Note: the PDK is modified. The flow below ran on ASAP7 with modified .lib files, in which the cells' delays, pin capacitances and power were randomly rescaled. The results are therefore not those of the original ASAP7. The other PDK files (.lef, .gds, wire RC) are unchanged.

--- src/rtl/peak_frame_receiver_pkg.sv ---
// Shared definitions for the peak frame receiver: marker bytes, FSM state
// encoding, word/index types and the largest word value a frame can carry.
package peak_frame_receiver_pkg;

    typedef logic [15:0] word_t;
    typedef logic [8:0]  index_t;

    localparam logic [7:0] MARK_BYTE  = 8'hFF;
    localparam logic [7:0] START_CODE = 8'h20;
    localparam logic [7:0] STOP_CODE  = 8'h80;

    // Largest value a data word can take (255*255); a high byte of FF never
    // occurs in data, which keeps markers unambiguous.
    localparam word_t PEAK_CEIL = 16'hFE01;

    typedef enum logic [2:0] {
        HUNT    = 3'd0,
        SYNC    = 3'd1,
        DATA_HI = 3'd2,
        DATA_LO = 3'd3,
        MARK    = 3'd4
    } state_e;

endpackage

--- src/rtl/peak_rx_max_tracker.sv ---
// Running maximum of the words of the current frame. The running value is
// cleared at frame start and published on commit (a valid stop marker).
// Ties keep the earliest index because only a strictly larger word replaces
// the running maximum.
module peak_rx_max_tracker
    import peak_frame_receiver_pkg::*;
(
    input  logic   clk,
    input  logic   rst_n,
    input  logic   clear_i,
    input  logic   word_valid_i,
    input  word_t  word_i,
    input  index_t index_i,
    input  logic   commit_i,
    output word_t  max_word_o,
    output index_t max_index_o
);

    word_t  run_max_q;
    index_t run_idx_q;
    word_t  max_word_q;
    index_t max_index_q;
    logic   at_ceil;

    // Once the running max sits at the ceiling nothing in the frame can beat it.
    assign at_ceil = (run_max_q == PEAK_CEIL);

    // Running maximum over the words of the frame in progress.
    always_ff @(posedge clk or negedge rst_n) begin
        if (!rst_n) begin
            run_max_q <= '0;
            run_idx_q <= '0;
        end else if (clear_i) begin
            run_max_q <= '0;
            run_idx_q <= '0;
        end else if (word_valid_i && !at_ceil && (word_i > run_max_q)) begin
            run_max_q <= word_i;
            run_idx_q <= index_i;
        end
    end

    // Published result, held until the next completed frame.
    always_ff @(posedge clk or negedge rst_n) begin
        if (!rst_n) begin
            max_word_q  <= '0;
            max_index_q <= '0;
        end else if (commit_i) begin
            max_word_q  <= run_max_q;
            max_index_q <= run_idx_q;
        end
    end

    assign max_word_o  = max_word_q;
    assign max_index_o = max_index_q;

endmodule

--- src/rtl/peak_frame_receiver.sv ---
// Peak frame receiver: finds FF,START markers in a byte stream, rebuilds
// 16-bit words from hi/lo byte pairs, and closes the frame on FF,STOP.
// Build option: define PEAK_RX_MAXTRACK_EN to report the largest word of each
// completed frame on MaxWord/MaxIndex; otherwise those outputs are tied to 0.
//
// state   | meaning
// --------+-----------------------------------------------------------
// HUNT    | waiting for a marker byte FF
// SYNC    | seen FF, expecting START_CODE
// DATA_HI | expecting a word high byte or the FF of a marker
// DATA_LO | high byte latched, expecting the low byte
// MARK    | FF seen inside a frame, expecting STOP_CODE (or a restart)
module peak_frame_receiver
    import peak_frame_receiver_pkg::*;
#(
    parameter int         MAX_WORDS  = 256,
    parameter logic [7:0] START_CODE = peak_frame_receiver_pkg::START_CODE,
    parameter logic [7:0] STOP_CODE  = peak_frame_receiver_pkg::STOP_CODE
) (
    input  logic        SysClk,
    input  logic        ResetN,
    input  logic [7:0]  RxData,
    input  logic        RxValid,
    output logic [15:0] WordOut,
    output logic        WordValid,
    output logic [8:0]  WordIndex,
    output logic        FrameDone,
    output logic [8:0]  FrameCount,
    output logic        FrameError,
    output logic [15:0] MaxWord,
    output logic [8:0]  MaxIndex
);

    localparam index_t MAX_CNT = index_t'(MAX_WORDS);

    state_e state_q;
    index_t count_q;
    logic [7:0] hi_q;
    word_t  word_out_q;
    index_t word_index_q;
    logic   word_valid_q;
    logic   frame_done_q;
    logic   frame_error_q;
    index_t frame_count_q;

    // Protocol FSM with registered word/frame outputs; pulses last one cycle.
    always_ff @(posedge SysClk or negedge ResetN) begin
        if (!ResetN) begin
            state_q       <= HUNT;
            count_q       <= '0;
            hi_q          <= '0;
            word_out_q    <= '0;
            word_index_q  <= '0;
            word_valid_q  <= 1'b0;
            frame_done_q  <= 1'b0;
            frame_error_q <= 1'b0;
            frame_count_q <= '0;
        end else begin
            word_valid_q  <= 1'b0;
            frame_done_q  <= 1'b0;
            frame_error_q <= 1'b0;
            if (RxValid) begin
                case (state_q)
                    HUNT: begin
                        if (RxData == MARK_BYTE) state_q <= SYNC;
                    end
                    SYNC: begin
                        if (RxData == START_CODE) begin
                            count_q <= '0;
                            state_q <= DATA_HI;
                        end else if (RxData != MARK_BYTE) begin
                            state_q <= HUNT;
                        end
                    end
                    DATA_HI: begin
                        if (RxData == MARK_BYTE) begin
                            state_q <= MARK;
                        end else begin
                            hi_q    <= RxData;
                            state_q <= DATA_LO;
                        end
                    end
                    DATA_LO: begin
                        if (count_q == MAX_CNT) begin
                            // Frame overflow: drop the word and resynchronise.
                            frame_error_q <= 1'b1;
                            state_q       <= HUNT;
                        end else begin
                            word_out_q   <= {hi_q, RxData};
                            word_index_q <= count_q;
                            word_valid_q <= 1'b1;
                            count_q      <= count_q + index_t'(1);
                            state_q      <= DATA_HI;
                        end
                    end
                    MARK: begin
                        if (RxData == STOP_CODE) begin
                            frame_done_q  <= 1'b1;
                            frame_count_q <= count_q;
                            state_q       <= HUNT;
                        end else if (RxData == START_CODE) begin
                            // Unterminated frame followed by a new start: restart.
                            frame_error_q <= 1'b1;
                            count_q       <= '0;
                            state_q       <= DATA_HI;
                        end else begin
                            frame_error_q <= 1'b1;
                            state_q       <= HUNT;
                        end
                    end
                    default: state_q <= HUNT;
                endcase
            end
        end
    end

    assign WordOut    = word_out_q;
    assign WordValid  = word_valid_q;
    assign WordIndex  = word_index_q;
    assign FrameDone  = frame_done_q;
    assign FrameCount = frame_count_q;
    assign FrameError = frame_error_q;

`ifdef PEAK_RX_MAXTRACK_EN
    logic trk_clear;
    logic trk_word;
    logic trk_commit;

    // Tracker strobes decoded from the same conditions the FSM acts on.
    always_comb begin
        trk_clear  = 1'b0;
        trk_word   = 1'b0;
        trk_commit = 1'b0;
        if (RxValid) begin
            trk_clear  = (RxData == START_CODE) && ((state_q == SYNC) || (state_q == MARK));
            trk_word   = (state_q == DATA_LO) && (count_q != MAX_CNT);
            trk_commit = (state_q == MARK) && (RxData == STOP_CODE);
        end
    end

    peak_rx_max_tracker u_max_tracker (
        .clk          (SysClk),
        .rst_n        (ResetN),
        .clear_i      (trk_clear),
        .word_valid_i (trk_word),
        .word_i       ({hi_q, RxData}),
        .index_i      (count_q),
        .commit_i     (trk_commit),
        .max_word_o   (MaxWord),
        .max_index_o  (MaxIndex)
    );
`else
    assign MaxWord  = '0;
    assign MaxIndex = '0;
`endif

endmodule

--- config.mk ---
export PLATFORM = asap7
export DESIGN_NAME = peak_frame_receiver
export DESIGN_NICKNAME = d
export VERILOG_FILES = /design/src/rtl/peak_frame_receiver_pkg.sv /design/src/rtl/peak_rx_max_tracker.sv /design/src/rtl/peak_frame_receiver.sv
export SDC_FILE = /design/constraint.sdc
export NUM_CORES = 1
export LEC_CHECK = 0
export ABC_AREA = 1
export BC_NLDM_LIB_FILES = /design/modified/asap7sc7p5t_AO_RVT_FF_nldm_211120.lib /design/modified/asap7sc7p5t_INVBUF_RVT_FF_nldm_220122.lib /design/modified/asap7sc7p5t_OA_RVT_FF_nldm_211120.lib /design/modified/asap7sc7p5t_SIMPLE_RVT_FF_nldm_211120.lib /design/modified/asap7sc7p5t_SEQ_RVT_FF_nldm_220123.lib
export BUFFER_PORTS_ARGS = -buffer_cell BUFx4_ASAP7_75t_R
export CORE_ASPECT_RATIO = 0.8
export CORE_MARGIN = 1.5
export CORE_UTILIZATION = 35
export CORNER = BC
export DETAILED_ROUTE_END_ITERATION = 10
export PLACE_DENSITY = 0.55
export SYNTH_ARGS = -nofsm -noshare
export SYNTH_HDL_FRONTEND = slang
export SYNTH_SLANG_ARGS = --single-unit
--- constraint.sdc ---
# times in ps, capacitances in fF
create_clock -name SysClk -period 260 [get_ports SysClk]
set_input_delay 78 -clock SysClk [delete_from_list [all_inputs] [get_ports SysClk]]
set_output_delay 78 -clock SysClk [all_outputs]
set_load 0.5 [all_outputs]
--- asap7_excerpts/config.mk ---
# Excerpt of asap7/config.mk
# The design's config.mk overrides what is set with ?=.
export DONT_USE_CELLS          = *x1p*_ASAP7* *xp*_ASAP7*
export DONT_USE_CELLS          += SDF* ICG*
export MIN_ROUTING_LAYER       ?= M2
export MIN_CLK_ROUTING_LAYER   ?= M4
export MAX_ROUTING_LAYER       ?= M7
--- asap7_excerpts/tech.lef ---
# Excerpt of asap7/lef/asap7_tech_1x_201209.lef
LAYER M2
  TYPE ROUTING ;
  DIRECTION HORIZONTAL ;
  WIDTH 0.018 ;
  PITCH 0.045 0.036 ;
END M2
LAYER M3
  TYPE ROUTING ;
  DIRECTION VERTICAL ;
  PITCH 0.036 ;
  WIDTH 0.018 ;
END M3
LAYER M4
  TYPE ROUTING ;
  DIRECTION HORIZONTAL ;
  PITCH 0.048 ;
  WIDTH 0.024 ;
END M4
LAYER M5
  TYPE ROUTING ;
  DIRECTION VERTICAL ;
  PITCH 0.048 ;
  WIDTH 0.024 ;
END M5
LAYER M6
  TYPE ROUTING ;
  DIRECTION HORIZONTAL ;
  PITCH 0.064 ;
  WIDTH 0.032 ;
END M6
LAYER M7
  TYPE ROUTING ;
  DIRECTION VERTICAL ;
  PITCH 0.064 ;
  WIDTH 0.032 ;
  TYPE ROUTING ;
  DIRECTION VERTICAL ;
END M7
# Excerpt of asap7/lef/asap7sc7p5t_28_R_1x_220121a.lef
SITE asap7sc7p5t
  CLASS CORE ;
  SIZE 0.054 BY 0.270 ;
END asap7sc7p5t
--- asap7_excerpts/setRC.tcl ---
# Excerpt of asap7/setRC.tcl
# Resistance in kohm and capacitance in fF, per um of wire. Final timing uses extracted values instead.
set_layer_rc -layer M2 -resistance 4.62311E-02 -capacitance 1.84542E-01
set_layer_rc -layer M3 -resistance 3.63251E-02 -capacitance 1.53955E-01
set_layer_rc -layer M4 -resistance 2.03083E-02 -capacitance 1.89434E-01
set_layer_rc -layer M5 -resistance 1.93005E-02 -capacitance 1.71593E-01
set_layer_rc -layer M6 -resistance 1.18619E-02 -capacitance 1.76146E-01
set_layer_rc -layer M7 -resistance 1.25311E-02 -capacitance 1.47030E-01
set_wire_rc -signal -resistance 3.23151E-02 -capacitance 1.73323E-01
set_wire_rc -clock -resistance 5.13971E-02 -capacitance 1.44549E-01
--- asap7_excerpts/modified/cells.lib ---
/* modified .lib: these are not the original PDK's values */
/* An excerpt, not the whole library; the values are the modified ones that the flow read. Cells:
   for some kinds of gate, the type with the most instances after synthesis of run 1. It also covers
   part of the worst setup path after layout of run 1. Delay tables are given for some arcs of that
   path, cut to the rows and columns near its slews and loads. Of an arc's conditions, only those
   that set its delay on the path are kept. Further tables are examples, with their first few index
   points only. All files have the units and conditions of the first. Other cells, attributes and
   tables are omitted. */
/* /design/modified/asap7sc7p5t_AO_RVT_FF_nldm_211120.lib (modified) */
library (asap7sc7p5t_AO_RVT_FF_nldm_211120) {
  delay_model : table_lookup;
  capacitive_load_unit (1,ff);
  leakage_power_unit : "1pW";
  time_unit : "1ps";
  voltage_unit : "1V";
  input_threshold_pct_fall : 50;
  input_threshold_pct_rise : 50;
  nom_voltage : 0.77;
  output_threshold_pct_fall : 50;
  output_threshold_pct_rise : 50;
  slew_lower_threshold_pct_fall : 10;
  slew_lower_threshold_pct_rise : 10;
  slew_upper_threshold_pct_fall : 90;
  slew_upper_threshold_pct_rise : 90;
  lu_table_template (delay_template_7x7_x1) {
    variable_1 : input_net_transition;
    variable_2 : total_output_net_capacitance;
  }
  cell (AO21x1_ASAP7_75t_R) {
    area : 0.08748;
    leakage_power () {
      value : 90.2166;
    }
    pin (Y) {
      direction : output;
      function : "(A1 * A2) + (B)";
      timing () {
        related_pin : "A1";
        timing_sense : positive_unate;
        timing_type : combinational;
        cell_rise (delay_template_7x7_x1) {
          index_1 ("5, 10, 20");
          index_2 ("0.72, 1.44");
          values ( \
            "15.751, 18.6568", \
            "16.8726, 19.783", \
            "18.7295, 21.6932" \
          );
        }
      }
    }
    pin (A1) {
      direction : input;
      capacitance : 0.688209;
      rise_capacitance : 0.688209;
      fall_capacitance : 0.678873;
    }
    pin (A2) {
      direction : input;
      capacitance : 0.703932;
      rise_capacitance : 0.703932;
      fall_capacitance : 0.703741;
    }
    pin (B) {
      direction : input;
      capacitance : 0.704254;
      rise_capacitance : 0.695768;
      fall_capacitance : 0.704254;
    }
  }
}
/* /design/modified/asap7sc7p5t_INVBUF_RVT_FF_nldm_220122.lib (modified) */
library (asap7sc7p5t_INVBUF_RVT_FF_nldm_211120) {
  lu_table_template (delay_template_7x7_x1) {
    variable_1 : input_net_transition;
    variable_2 : total_output_net_capacitance;
  }
  cell (BUFx24_ASAP7_75t_R) {
    area : 0.4374;
    pin (Y) {
      direction : output;
      function : "A";
      timing () {
        related_pin : "A";
        timing_sense : positive_unate;
        timing_type : combinational;
        cell_fall (delay_template_7x7_x1) {
          index_1 ("40, 80");
          index_2 ("46.08, 92.16");
          values ( \
            "31.4104, 37.7776", \
            "39.1615, 45.7083" \
          );
        }
      }
    }
    pin (A) {
      direction : input;
      capacitance : 3.4417;
      rise_capacitance : 3.4417;
      fall_capacitance : 3.43733;
    }
  }
  cell (BUFx2_ASAP7_75t_R) {
    area : 0.0729;
    leakage_power () {
      value : 121.77;
    }
    pin (Y) {
      direction : output;
      function : "A";
    }
    pin (A) {
      direction : input;
      capacitance : 0.761695;
      rise_capacitance : 0.761695;
      fall_capacitance : 0.761252;
    }
  }
  cell (INVx1_ASAP7_75t_R) {
    area : 0.04374;
    leakage_power () {
      value : 40.4441;
    }
    pin (Y) {
      direction : output;
      function : "!A";
    }
    pin (A) {
      direction : input;
      capacitance : 0.676879;
      rise_capacitance : 0.676841;
      fall_capacitance : 0.676879;
    }
  }
  cell (INVx3_ASAP7_75t_R) {
    area : 0.0729;
    pin (Y) {
      direction : output;
      function : "!A";
      timing () {
        related_pin : "A";
        timing_sense : negative_unate;
        timing_type : combinational;
        cell_rise (delay_template_7x7_x1) {
          index_1 ("20, 40, 80");
          index_2 ("2.88, 5.76, 11.52");
          values ( \
            "12.4066, 17.0626, 24.2848", \
            "16.5859, 22.8512, 32.3364", \
            "22.2707, 30.738, 43.1459" \
          );
        }
      }
    }
    pin (A) {
      direction : input;
      capacitance : 1.93986;
      rise_capacitance : 1.93908;
      fall_capacitance : 1.93986;
    }
  }
}
/* /design/modified/asap7sc7p5t_OA_RVT_FF_nldm_211120.lib (modified) */
library (asap7sc7p5t_OA_RVT_FF_nldm_211120) {
  lu_table_template (delay_template_7x7_x1) {
    variable_1 : input_net_transition;
    variable_2 : total_output_net_capacitance;
  }
  cell (OAI21x1_ASAP7_75t_R) {
    area : 0.11664;
    leakage_power () {
      value : 71.4282;
    }
    pin (Y) {
      direction : output;
      function : "(!A1 * !A2) + (!B)";
      timing () {
        related_pin : "B";
        timing_sense : negative_unate;
        timing_type : combinational;
        when : "(!A1 * A2)";
        cell_fall (delay_template_7x7_x1) {
          index_1 ("5, 10, 20");
          index_2 ("0.72, 1.44");
          values ( \
            "9.43009, 11.6835", \
            "11.4426, 13.7699", \
            "14.2148, 17.2562" \
          );
        }
      }
    }
    pin (A1) {
      direction : input;
      capacitance : 1.32595;
      rise_capacitance : 1.32595;
      fall_capacitance : 1.31066;
    }
    pin (A2) {
      direction : input;
      capacitance : 1.15444;
      rise_capacitance : 1.15304;
      fall_capacitance : 1.15444;
    }
    pin (B) {
      direction : input;
      capacitance : 1.47541;
      rise_capacitance : 1.47475;
      fall_capacitance : 1.47541;
    }
  }
}
/* /design/modified/asap7sc7p5t_SIMPLE_RVT_FF_nldm_211120.lib (modified) */
library (asap7sc7p5t_SIMPLE_RVT_FF_nldm_250407) {
  lu_table_template (delay_template_7x7) {
    variable_1 : input_net_transition;
    variable_2 : total_output_net_capacitance;
  }
  power_lut_template (power_template_7x7) {
    variable_1 : input_transition_time;
    variable_2 : total_output_net_capacitance;
  }
  cell (AND4x1_ASAP7_75t_R) {
    area : 0.10206;
    cell_leakage_power : 52.3301;
    leakage_power () {
      value : 52.3301;
    }
    pin (Y) {
      direction : output;
      function : "(A * B * C * D)";
      timing () {
        related_pin : "A";
        timing_sense : positive_unate;
        timing_type : combinational;
        cell_rise (delay_template_7x7) {
          index_1 ("5, 10");
          index_2 ("0.72, 1.44");
          values ( \
            "17.5116, 20.166", \
            "18.5765, 21.2298" \
          );
        }
      }
    }
    pin (A) {
      direction : input;
      capacitance : 0.868019;
      rise_capacitance : 0.866432;
      fall_capacitance : 0.868019;
    }
    pin (B) {
      direction : input;
      capacitance : 0.810294;
      rise_capacitance : 0.810294;
      fall_capacitance : 0.796377;
    }
    pin (C) {
      direction : input;
      capacitance : 0.807987;
      rise_capacitance : 0.807987;
      fall_capacitance : 0.792834;
    }
    pin (D) {
      direction : input;
      capacitance : 0.831674;
      rise_capacitance : 0.831674;
      fall_capacitance : 0.815559;
    }
  }
  cell (NAND2x1_ASAP7_75t_R) {
    area : 0.08748;
    cell_leakage_power : 84.7064;
    leakage_power () {
      value : 84.7064;
    }
    pin (Y) {
      direction : output;
      function : "(!A) + (!B)";
      internal_power () {
        related_pin : "B";
        rise_power (power_template_7x7) {
          index_1 ("5, 10");
          index_2 ("0.72, 1.44");
          values ( \
            "0.380718, 0.416248", \
            "0.347238, 0.378063" \
          );
        }
      }
    }
    pin (A) {
      direction : input;
      capacitance : 1.57531;
      rise_capacitance : 1.57531;
      fall_capacitance : 1.52615;
    }
    pin (B) {
      direction : input;
      capacitance : 1.5776;
      rise_capacitance : 1.57525;
      fall_capacitance : 1.5776;
    }
  }
  cell (NAND3x2_ASAP7_75t_R) {
    area : 0.2916;
    pin (Y) {
      direction : output;
      function : "(!A) + (!B) + (!C)";
      timing () {
        related_pin : "C";
        timing_sense : negative_unate;
        timing_type : combinational;
        cell_rise (delay_template_7x7) {
          index_1 ("20, 40, 80");
          index_2 ("5.76, 11.52");
          values ( \
            "18.4867, 25.0675", \
            "24.069, 30.8892", \
            "32.5431, 41.2758" \
          );
        }
      }
    }
    pin (A) {
      direction : input;
      capacitance : 4.22101;
      rise_capacitance : 4.2062;
      fall_capacitance : 4.22101;
    }
    pin (B) {
      direction : input;
      capacitance : 4.11857;
      rise_capacitance : 4.11857;
      fall_capacitance : 3.98751;
    }
    pin (C) {
      direction : input;
      capacitance : 3.82126;
      rise_capacitance : 3.82126;
      fall_capacitance : 3.67924;
    }
  }
  cell (NOR2x1_ASAP7_75t_R) {
    area : 0.08748;
    cell_leakage_power : 36.6983;
    leakage_power () {
      value : 36.6983;
    }
    pin (Y) {
      direction : output;
      function : "(!A * !B)";
      timing () {
        related_pin : "B";
        timing_sense : negative_unate;
        timing_type : combinational;
        cell_fall (delay_template_7x7) {
          index_1 ("10, 20, 40");
          index_2 ("1.44, 2.88, 5.76");
          values ( \
            "9.07232, 12.5792, 19.3799", \
            "11.4265, 15.6103, 22.5113", \
            "14.5169, 20.0074, 28.5541" \
          );
        }
      }
      internal_power () {
        related_pin : "B";
        rise_power (power_template_7x7) {
          index_1 ("5, 10, 20");
          index_2 ("0.72, 1.44");
          values ( \
            "0.996549, 1.01958", \
            "0.970943, 0.990042", \
            "0.966418, 0.976109" \
          );
        }
      }
    }
    pin (A) {
      direction : input;
      capacitance : 1.28554;
      rise_capacitance : 1.24225;
      fall_capacitance : 1.28554;
    }
    pin (B) {
      direction : input;
      capacitance : 1.30294;
      rise_capacitance : 1.30294;
      fall_capacitance : 1.30063;
    }
  }
  cell (OR2x2_ASAP7_75t_R) {
    area : 0.08748;
    cell_leakage_power : 126.023;
    leakage_power () {
      value : 126.023;
    }
    pin (Y) {
      direction : output;
      function : "(A) + (B)";
      timing () {
        related_pin : "A";
        timing_sense : positive_unate;
        timing_type : combinational;
        cell_rise (delay_template_7x7) {
          index_1 ("5, 10, 20");
          index_2 ("1.44, 2.88, 5.76");
          values ( \
            "17.9975, 20.9651, 26.1968", \
            "19.9639, 22.9239, 28.1653", \
            "23.6702, 26.6301, 31.8576" \
          );
        }
      }
    }
    pin (A) {
      direction : input;
      capacitance : 0.849696;
      rise_capacitance : 0.831036;
      fall_capacitance : 0.849696;
    }
    pin (B) {
      direction : input;
      capacitance : 0.846622;
      rise_capacitance : 0.846622;
      fall_capacitance : 0.845777;
    }
  }
  cell (TIEHIx1_ASAP7_75t_R) {
    area : 0.04374;
    cell_leakage_power : 1.15889;
    leakage_power () {
      value : 1.15889;
    }
    pin (H) {
      direction : output;
      function : "1";
    }
  }
  cell (XOR2x2_ASAP7_75t_R) {
    area : 0.16038;
    cell_leakage_power : 108.827;
    leakage_power () {
      value : 108.827;
    }
    pin (Y) {
      direction : output;
      function : "(A * !B) + (!A * B)";
      timing () {
        related_pin : "A";
        timing_sense : non_unate;
        timing_type : combinational;
        cell_rise (delay_template_7x7) {
          index_1 ("5, 10, 20");
          index_2 ("1.44, 2.88, 5.76");
          values ( \
            "31.9204, 35.4929, 41.5742", \
            "33.948, 37.5262, 43.6064", \
            "37.4744, 41.0555, 47.1395" \
          );
        }
      }
    }
    pin (A) {
      direction : input;
      capacitance : 1.37424;
      rise_capacitance : 1.26783;
      fall_capacitance : 1.37424;
    }
    pin (B) {
      direction : input;
      capacitance : 1.4928;
      rise_capacitance : 1.4928;
      fall_capacitance : 1.48378;
    }
  }
}
/* /design/modified/asap7sc7p5t_SEQ_RVT_FF_nldm_220123.lib (modified) */
library (asap7sc7p5t_SEQ_RVT_FF_nldm_220123) {
  lu_table_template (delay_template_7x7) {
    variable_1 : input_net_transition;
    variable_2 : total_output_net_capacitance;
  }
  power_lut_template (passive_power_template_7x1) {
    variable_1 : input_transition_time;
  }
  cell (DFFASRHQNx1_ASAP7_75t_R) {
    area : 0.37908;
    leakage_power () {
      value : 192.578;
    }
    pin (QN) {
      direction : output;
      function : "IQN";
      timing () {
        related_pin : "CLK";
        timing_sense : non_unate;
        timing_type : rising_edge;
        cell_fall (delay_template_7x7) {
          index_1 ("5, 10, 20");
          index_2 ("2.88, 5.76, 11.52");
          values ( \
            "48.6269, 58.6455, 74.8027", \
            "50.2263, 60.2419, 76.3985", \
            "53.1431, 63.1592, 79.313" \
          );
        }
      }
    }
    pin (CLK) {
      direction : input;
      capacitance : 0.52831;
      rise_capacitance : 0.52831;
      fall_capacitance : 0.528106;
      internal_power () {
        when : "(!D * !RESETN * !SETN * !QN)";
        rise_power (passive_power_template_7x1) {
          index_1 ("5, 10");
          values ( \
            "0.45492, 0.448338" \
          );
        }
      }
    }
    pin (D) {
      direction : input;
      capacitance : 0.6546;
      rise_capacitance : 0.6546;
      fall_capacitance : 0.651537;
    }
    pin (RESETN) {
      direction : input;
      capacitance : 0.843054;
      rise_capacitance : 0.843054;
      fall_capacitance : 0.840318;
    }
    pin (SETN) {
      direction : input;
      capacitance : 1.22268;
      rise_capacitance : 1.22022;
      fall_capacitance : 1.22268;
    }
    ff (IQN,IQNN) {
      clear : "!SETN";
      clocked_on : "CLK";
      next_state : "!D";
      preset : "!RESETN";
    }
  }
}
Results with the modified .lib:
Use of the excerpt's cells after synthesis of run 1:

Cells by type
* DFFASRHQNx1: count 57, area of all instances 21.608 µm²
* INVx1: count 55, area of all instances 2.406 µm²
* NAND2x1: count 49, area of all instances 4.287 µm²
* NOR2x1: count 32, area of all instances 2.799 µm²
* BUFx2: count 27, area of all instances 1.968 µm²
* OAI21x1: count 21, area of all instances 2.449 µm²
* AO21x1: count 17, area of all instances 1.487 µm²
* AND4x1: count 9, area of all instances 0.919 µm²
* NAND3x2: count 3, area of all instances 0.875 µm²
* XOR2x2: count 3, area of all instances 0.481 µm²
* OR2x2: count 2, area of all instances 0.175 µm²
* INVx3: count 2, area of all instances 0.146 µm²
* TIEHIx1: count 1, area of all instances 0.044 µm²
* other types (17): count 67, area of all instances 7.567 µm²
* total: count 345, area of all instances 47.210 µm²

Slew, load and delay along the final worst setup path of run 1:

With extracted wires. A load is pins plus wire; the timer also models wire resistance, so a delay can differ from the table's value at that load.

* path type: register -> register
* launch clock arrival: 42.3 ps

Arc by arc
* DFFASRHQNx1: arc CLK to QN, edges rise to fall, input wire delay 0.0 ps, input transition 14.1 ps, fanout 3, load 5.39 fF, cell delay 60.0 ps
* INVx3: arc A to Y, edges fall to rise, input wire delay 0.2 ps, input transition 41.8 ps, fanout 4, load 6.27 fF, cell delay 23.7 ps
* NOR2x1: arc B to Y, edges rise to fall, input wire delay 0.9 ps, input transition 30.4 ps, fanout 1, load 3.75 fF, cell delay 20.1 ps
* NAND3x2: arc C to Y, edges fall to rise, input wire delay 0.3 ps, input transition 30.7 ps, fanout 3, load 7.21 fF, cell delay 23.0 ps
* NAND3x2: arc A to Y, edges rise to fall, input wire delay 0.4 ps, input transition 29.1 ps, fanout 11, load 19.93 fF, cell delay 24.8 ps
* BUFx24: arc A to Y, edges fall to fall, input wire delay 1.3 ps, input transition 46.3 ps, fanout 29, load 46.24 fF, cell delay 28.6 ps
* NAND2x1: arc B to Y, edges fall to rise, input wire delay 13.0 ps, input transition 45.3 ps, fanout 1, load 1.67 fF, cell delay 15.5 ps
* OAI21x1: arc B to Y, edges rise to fall, input wire delay 0.1 ps, input transition 17.9 ps, fanout 1, load 0.72 fF, cell delay 13.6 ps

* arrival: 267.9 ps
* data required time: 294.3 ps
* path slack: 26.4 ps

Results with the modified .lib:
==> impl_metrics.yaml, run 1 <==
finish:
  utilization: 0.435
  drive_above_1_share: 0.244
  final_cell_count_no_fill: 540
  syn_to_final_growth_pct: 22.6
  diodes: 0
  final_nets: 470
clock_network:
  cts_htree_levels: 3
  cts-root-buf: "BUFx4"
  hold_buffers: 0
  clk_pin_slew_ps: 14
  clk_latency_ps: 42
  postCtsSetupRepairBufs: 0
  cts_resized: 0
  cts.sinks: 57
  ctsLongestPathBuffers: 2
  cts_buffers: 9
  cts_tree: "done"
setup_path:
  path_buf_inv: 2
  path_cells: "INVx3, NOR2x1, NAND3x2, NAND3x2, BUFx24, NAND2x1, OAI21x1"
  arrival_ps: 268
  worstPathRequired_ps: 294
  path_delay_family: "simple AND/OR/NAND/NOR gates"
  rrSetupSlack_ps: 26
  cp_slowest_stage_delay_ps: 60
  critPathCaptureType: "register"
  r2r_start: "count_q[3]$_DFFE_PN0P_"
  critPathLaunchType: "register"
  path_class: "reg2reg"
  worstPathMaxFanout: 29
  reg2regPathDepth: 7
  r2r-end: "WordIndex[4]$_DFFE_PN0P_"
  crit_slowest_cell: "DFFASRHQNx1"
  cp_common_cell: "NAND3x2"
synthesis:
  ys_types: 30
  synthCells: 345
  postSynth.asyncResetShare: 1.00
  synth_xor_area_frac: 0.0102
  synthTopCellsByArea: "DFFASRHQNx1 46%, NAND2x1 9.1%, NOR2x1 5.9%"
  synthSimpleGateAreaFrac: 0.292
  netlist_area_sq_um: 47.2
  synth_compound_area_frac: 0.115
  yosys_register_bits: 57
  synthAdderAreaFrac: 0
  yosysTopAreaCellShare: 0.458
  yosys_warnings: 1
  ys.flop_type: "DFFASRHQNx1"
  yosys.area.top_type: "DFFASRHQNx1"
  synth_seq_area_share: 0.458
  syn_area_per_cell_sq_um: 0.137
  synth_comb_area_leader: "simple AND/OR/NAND/NOR gates"
die:
  die-area_sq_um: 214
  rows: 38
  core_area_sq_um: 133
  ios: 73
  die_h_um: 13.4
  initial_core_util: 0.355
  die_w_um: 16.0
placement:
  dp.cells: 524
  preCtsSetupSlack_ps: 20.7
  dpl.hpwl_um: 660
  placement.io_buffers: 47
  gp_congestion: 0.509
global_routing:
  grt_max_degree: 58
  grt_pass1_wl_um: 1460
  grtUsageTotal: 0.0533
  grt_pass1_vias: 2879
  globalRouteOverflowTotal: 0
outcome:
  status: "finished, final reports clean"
sta:
  worstMarginPinSlew_ps: 102
  setup_slack_ps: 26.4
  hold_viol: 0
  maxSlewHeadroom: 0.683
  post-route-min-period_ps: 234
  setup-violations-final: 0
  period_share: 0.898
  rsz0062_at_grt: "false"
  slew_violations: 0
  fin_skew_ps: 3.01
  max_freq_ghz: 4.28
  setup_tns_ps: 0
drt:
  drt-initial-drc-count: 41
  wl_um: 876
  drc: 0
  post_drt_wl_per_cell_um: 1.62
  first_pass_iters: 3
  vias: 2953
  drt.antenna.violating_nets: 0
  viasPerCell: 5.47
pwr:
  p_sw_frac: 0.324
  cellLeakagePower_nw: 35.0
  combPwrFrac: 0.371
  seq_power_share: 0.434
  p_int_mw: 0.914
  power_frac_clock: 0.195
  vdd_drop_max_mv: 3.79
  power.net_switching_mw: 0.439
  power.density_mw_per_mm2: 23400
hold_path:
  hp-class: "reg2reg"
  min_from: "hi_q[3]$_DFFE_PN0P_"
  min_to: "WordOut[11]$_DFFE_PN0P_"
  hold_path_depth: 1
flow_run:
  max-cap-violations: 0
==> placed cells by master (no fill, tap or decap) <==
master / n
DFFASRHQNx1: 57
TIEHIx1: 57
INVx1: 57
BUFx4: 56
NAND2x1: 49
NOR2x1: 32
TIELOx1: 25
OAI21x1: 21
AO21x1: 17
NAND3x1: 11
AOI21x1: 10
AND4x1: 9
AND2x2: 9
BUFx3: 8
INVx2: 7
AND3x1: 5
NOR2x2: 4
NAND3x2: 3
AND3x2: 3
OA21x2: 3
XOR2x2: 3
BUFx4f: 3
INVx3: 2
NAND2x2: 2
OR2x2: 2
BUFx5: 2
BUFx6f: 2
AND3x4: 1
AND2x4: 1
AND4x2: 1
AND5x1: 1
BUFx24: 1
==> sequential cells by signal, summed over array words and instances (netlist names) <==
| name | cells |
|---|---|
| state_q | 3 |
| WordIndex | 9 |
| WordValid | 1 |
| FrameDone | 1 |
| FrameError | 1 |
| hi_q | 8 |
| count_q | 9 |
| FrameCount | 9 |
| WordOut | 16 |
==> metrics by stage <==
stage	hold slack (ps)	area [sq um]	power, mW
after CTS	42.4	57.9	1.37
final	42.5	57.9	1.35
after global placement	42.7	56.3	1.10
after floorplan	41.8	50.7	0.971
after global routing	44.0	57.9	1.40
after detailed placement	43.3	56.3	1.10
==> power groups by stage <==
stage,clock network (mW),logic (mW),registers [mW]
2_1_floorplan,0,0.375,0.595
3_3_place_gp,0,0.505,0.595
3_5_place_dp,0,0.506,0.596
4_1_cts,0.271,0.508,0.588
5_1_grt,0.284,0.528,0.592
6_report,0.264,0.502,0.587
==> worst max-delay path by stage <==
stage                                       from                  endpoint  slack [ps]  cells past startpoint
after floorplan                        RxData[5]    state_q[1]$_DFFE_PN0P_          45                      7
after global placement                 RxData[5]    state_q[1]$_DFFE_PN0P_          23                      8
after detailed placement               RxData[5]    state_q[1]$_DFFE_PN0P_          21                      8
after CTS                 count_q[3]$_DFFE_PN0P_  WordIndex[5]$_DFFE_PN0P_          35                      6
after global routing      count_q[3]$_DFFE_PN0P_  WordIndex[4]$_DFFE_PN0P_          18                      7
final                     count_q[3]$_DFFE_PN0P_  WordIndex[4]$_DFFE_PN0P_          26                      7
==> logic make-up (layout without fill, tap and decap cells) <==
family          count (synthesis)  after routing
compound gates                 51             51
buf+inv                        99            138
other cells                     2             82
xor+xnor                        3              3
simple gates                  133            133
flops                          57             57
==> cells in the mapped netlist, types with 4 or more instances <==
cell type	number
NOR2x1	32
NOR2x2	4
AND4x1	9
NAND2x1	49
INVx1	55
INVx2	7
AO21x1	17
DFFASRHQNx1	57
BUFx2	27
OAI21x1	21
AND3x1	5
NAND3x1	11
AOI21x1	10
AND2x2	9
BUFx3	4
==> worst reg2reg max path: stages (launching register included) <==
cell and delay (ps):
DFFASRHQNx1 60, INVx3 24, NOR2x1 21, NAND3x2 23, NAND3x2 25, BUFx24 30
NAND2x1 29, OAI21x1 14
==> cell type report <==
cell class                 count  area [sq um]
clock inverter                 2        0.0875
inverter                      64          2.96
multi-input combinational    187          19.7
clock buffer                  14          1.50
fill                         735          75.1
timing repair buffer          58          6.23
tie                           82          3.59
sequential                    57          21.6
tap                           76          2.22
==> metal layers <==
metal / routed length, um / global-route usage / up-vias / part of all wire
M1: - / - / 1177 / -
M2: 369 / 0.115 / 1610 / 0.42
M3: 402 / 0.0974 / 114 / 0.46
M4: 62 / 0.0292 / 52 / 0.071
M5: 41 / 0.0206 / 0 / 0.047
M6: 0 / 0 / 0 / 0
M7: 0 / 0 / - / 0
Note: power is estimated with default switching activity, not from simulation.
==> run 2, diff against run 1 <==
--- a/config.mk
+++ b/config.mk
@@ -8,12 +8,12 @@
 export ABC_AREA = 1
 export BC_NLDM_LIB_FILES = /design/modified/asap7sc7p5t_AO_RVT_FF_nldm_211120.lib /design/modified/asap7sc7p5t_INVBUF_RVT_FF_nldm_220122.lib /design/modified/asap7sc7p5t_OA_RVT_FF_nldm_211120.lib /design/modified/asap7sc7p5t_SIMPLE_RVT_FF_nldm_211120.lib /design/modified/asap7sc7p5t_SEQ_RVT_FF_nldm_220123.lib
 export BUFFER_PORTS_ARGS = -buffer_cell BUFx4_ASAP7_75t_R
-export CORE_ASPECT_RATIO = 0.8
+export CORE_ASPECT_RATIO = 1.75
 export CORE_MARGIN = 1.5
 export CORE_UTILIZATION = 35
 export CORNER = BC
+export CTS_CLUSTER_SIZE = 10
 export DETAILED_ROUTE_END_ITERATION = 10
-export PLACE_DENSITY = 0.55
 export SYNTH_ARGS = -nofsm -noshare
 export SYNTH_HDL_FRONTEND = slang
 export SYNTH_SLANG_ARGS = --single-unit
Results with the modified .lib:
==> run 2 against run 1 <==
  * Total power is 0.20% higher
  * Via count is 1.2% lower
  * Maximum frequency is 0.45% higher
  * Critical endpoint unchanged
  * Highest routed layer unchanged
  * Clock skew is 0.45 ps lower
  * Largest power group unchanged
  * Die area is 1.1% higher
  * Design area is 0.88% higher
  * Non-clock buffer count is 3 lower
  * Register-to-register slack hardly changed
==> impl_metrics.yaml, run 2 (synthesis gave the netlist of run 1 again) <==
finish:
  regArea_sq_um: 21.6
  final_nets: 467
  diodes: 0
  layout_common_cells: "57 x DFFASRHQNx1, 57 x TIEHIx1, 56 x INVx1, 56 x BUFx4, 49 x NAND2x1"
  drive_above_1_share: 0.241
  multiInputGateArea_sq_um: 19.7
  largest_register_ffs: 16
  nFillCells: 721
  syn_to_final_growth_pct: 23.7
  design_area_sq_um: 58.4
die:
  die-area_sq_um: 216
  ios: 73
  core_area_sq_um: 132
  initial_core_util: 0.357
  die_w_um: 11.8
  rows: 56
  die_h_um: 18.4
pwr:
  vdd_drop_max_mv: 3.97
  power.density_mw_per_mm2: 23200
  cellLeakagePower_nw: 33.3
  power.total_mw: 1.36
clock_network:
  cts_tree: "done"
  cts_resized: 0
  cts.sinks: 57
  cts_buffers: 9
  ctsLongestPathBuffers: 2
  postCtsSetupRepairBufs: 0
  hold_buffers: 0
  clk_pin_slew_ps: 14
  clk_latency_ps: 41
  cts_htree_levels: 3
  cts-root-buf: "BUFx4"
setup_path:
  critPathCaptureType: "register"
  r2r-end: "WordIndex[4]$_DFFE_PN0P_"
  r2r_start: "count_q[3]$_DFFE_PN0P_"
  critPathLaunchType: "register"
  path_class: "reg2reg"
  cp_common_cell: "NAND3x2"
  rrSetupSlack_ps: 27
  worstPathRequired_ps: 292
  cp_slowest_stage_delay_ps: 61
  path_delay_family: "simple AND/OR/NAND/NOR gates"
  arrival_ps: 264
  crit_slowest_cell: "DFFASRHQNx1"
  reg2regPathDepth: 7
  path_cells: "INVx3, NOR2x1, NAND3x2, NAND3x2, BUFx6f, NAND2x1, OAI21x1"
  worstPathMaxFanout: 37
  path_buf_inv: 2
sta:
  setup_slack_ps: 27.5
  max_freq_ghz: 4.30
  setup_tns_ps: 0
  whs_ps: 42.3
  rsz0062_at_grt: "false"
  setup-violations-final: 0
  fin_skew_ps: 2.56
  maxSlewHeadroom: 0.615
  worstMarginPinSlew_ps: 123
  hold_viol: 0
  post-route-min-period_ps: 233
  period_share: 0.894
  slew_violations: 0
global_routing:
  grt_pass1_vias: 2991
  grt_max_degree: 58
  grtUsageTotal: 0.0523
  globalRouteOverflowTotal: 0
  grt_pass1_wl_um: 1440
hold_path:
  min_to: "WordOut[13]$_DFFE_PN0P_"
  hold_path_depth: 1
  hp-class: "reg2reg"
  min_from: "hi_q[5]$_DFFE_PN0P_"
drt:
  wl_m4_um: 60
  wl_um: 875
  top_layer: "M5"
  drt.antenna.violating_nets: 0
  vias: 2918
  wl_m3_um: 467
  drt-initial-drc-count: 78
  drc: 0
  viasPerCell: 5.09
  first_pass_iters: 4
  wl_m2_um: 313
  post_drt_wl_per_cell_um: 1.53
placement:
  preCtsSetupSlack_ps: 18.5
  dpl.hpwl_um: 697
  placement.io_buffers: 47
  place_area_sq_um: 56.7
  gp_congestion: 0.521
flow_run:
  max-cap-violations: 0
outcome:
  status: "finished, final reports clean"
==> run 2: worst max path at each step <==
| stage | slack, ps | end | cells past startpoint | startpoint |
|---|---|---|---|---|
| after floorplan | 45 | state_q[1]$_DFFE_PN0P_ | 7 | RxData[5] |
| after global placement | 21 | state_q[1]$_DFFE_PN0P_ | 8 | RxData[5] |
| after detailed placement | 18 | state_q[1]$_DFFE_PN0P_ | 8 | RxData[5] |
| after CTS | 30 | WordOut[14]$_DFFE_PN0P_ | 7 | count_q[3]$_DFFE_PN0P_ |
| after global routing | 20 | WordIndex[3]$_DFFE_PN0P_ | 7 | count_q[3]$_DFFE_PN0P_ |
| final | 27 | WordIndex[4]$_DFFE_PN0P_ | 7 | count_q[3]$_DFFE_PN0P_ |
==> run 2: metrics by stage <==
| step | instances | util |
|---|---|---|
| 3_3_place_gp | 557 | 0.429 |
| 6_report | 573 | 0.441 |
| 2_1_floorplan | 425 | - |
| 5_1_grt | 573 | 0.441 |
| 4_1_cts | 573 | 0.441 |
| 3_5_place_dp | 557 | 0.429 |
==> run 2: power breakdown <==
part	internal (mW)	switching (mW)	leakage (nW)
Combinational	0.243	0.246	25.0
Clock	0.150	0.124	1.77
Sequential	0.525	0.0676	6.48
Total	0.918	0.438	33.3
==> run 2: worst reg2reg max path, stage by stage, from the launching register on <==
cell         delay [ps]
DFFASRHQNx1          61
INVx3                24
NOR2x1               22
NAND3x2              25
NAND3x2              17
BUFx6f               28
NAND2x1              32
OAI21x1              15
==> run 2: layout make-up <==
| type | count | area share |
|---|---|---|
| Tap cell | 112 | 0.0559 |
| Clock inverter | 1 | 0.000749 |
| Timing Repair Buffer | 55 | 0.0961 |
| Multi-Input combinational cell | 187 | 0.337 |
| Sequential cell | 57 | 0.370 |
| Clock buffer | 15 | 0.0277 |
| Tie cell | 82 | 0.0614 |
| Inverter | 64 | 0.0507 |
==> run 2: metal layers <==
layer / GRT usage / vias to the layer above
M7: 0 / -
M6: 0 / 0
M5: 0.0208 / 0
M4: 0.0188 / 40
M3: 0.112 / 114
M2: 0.103 / 1592
M1: - / 1172
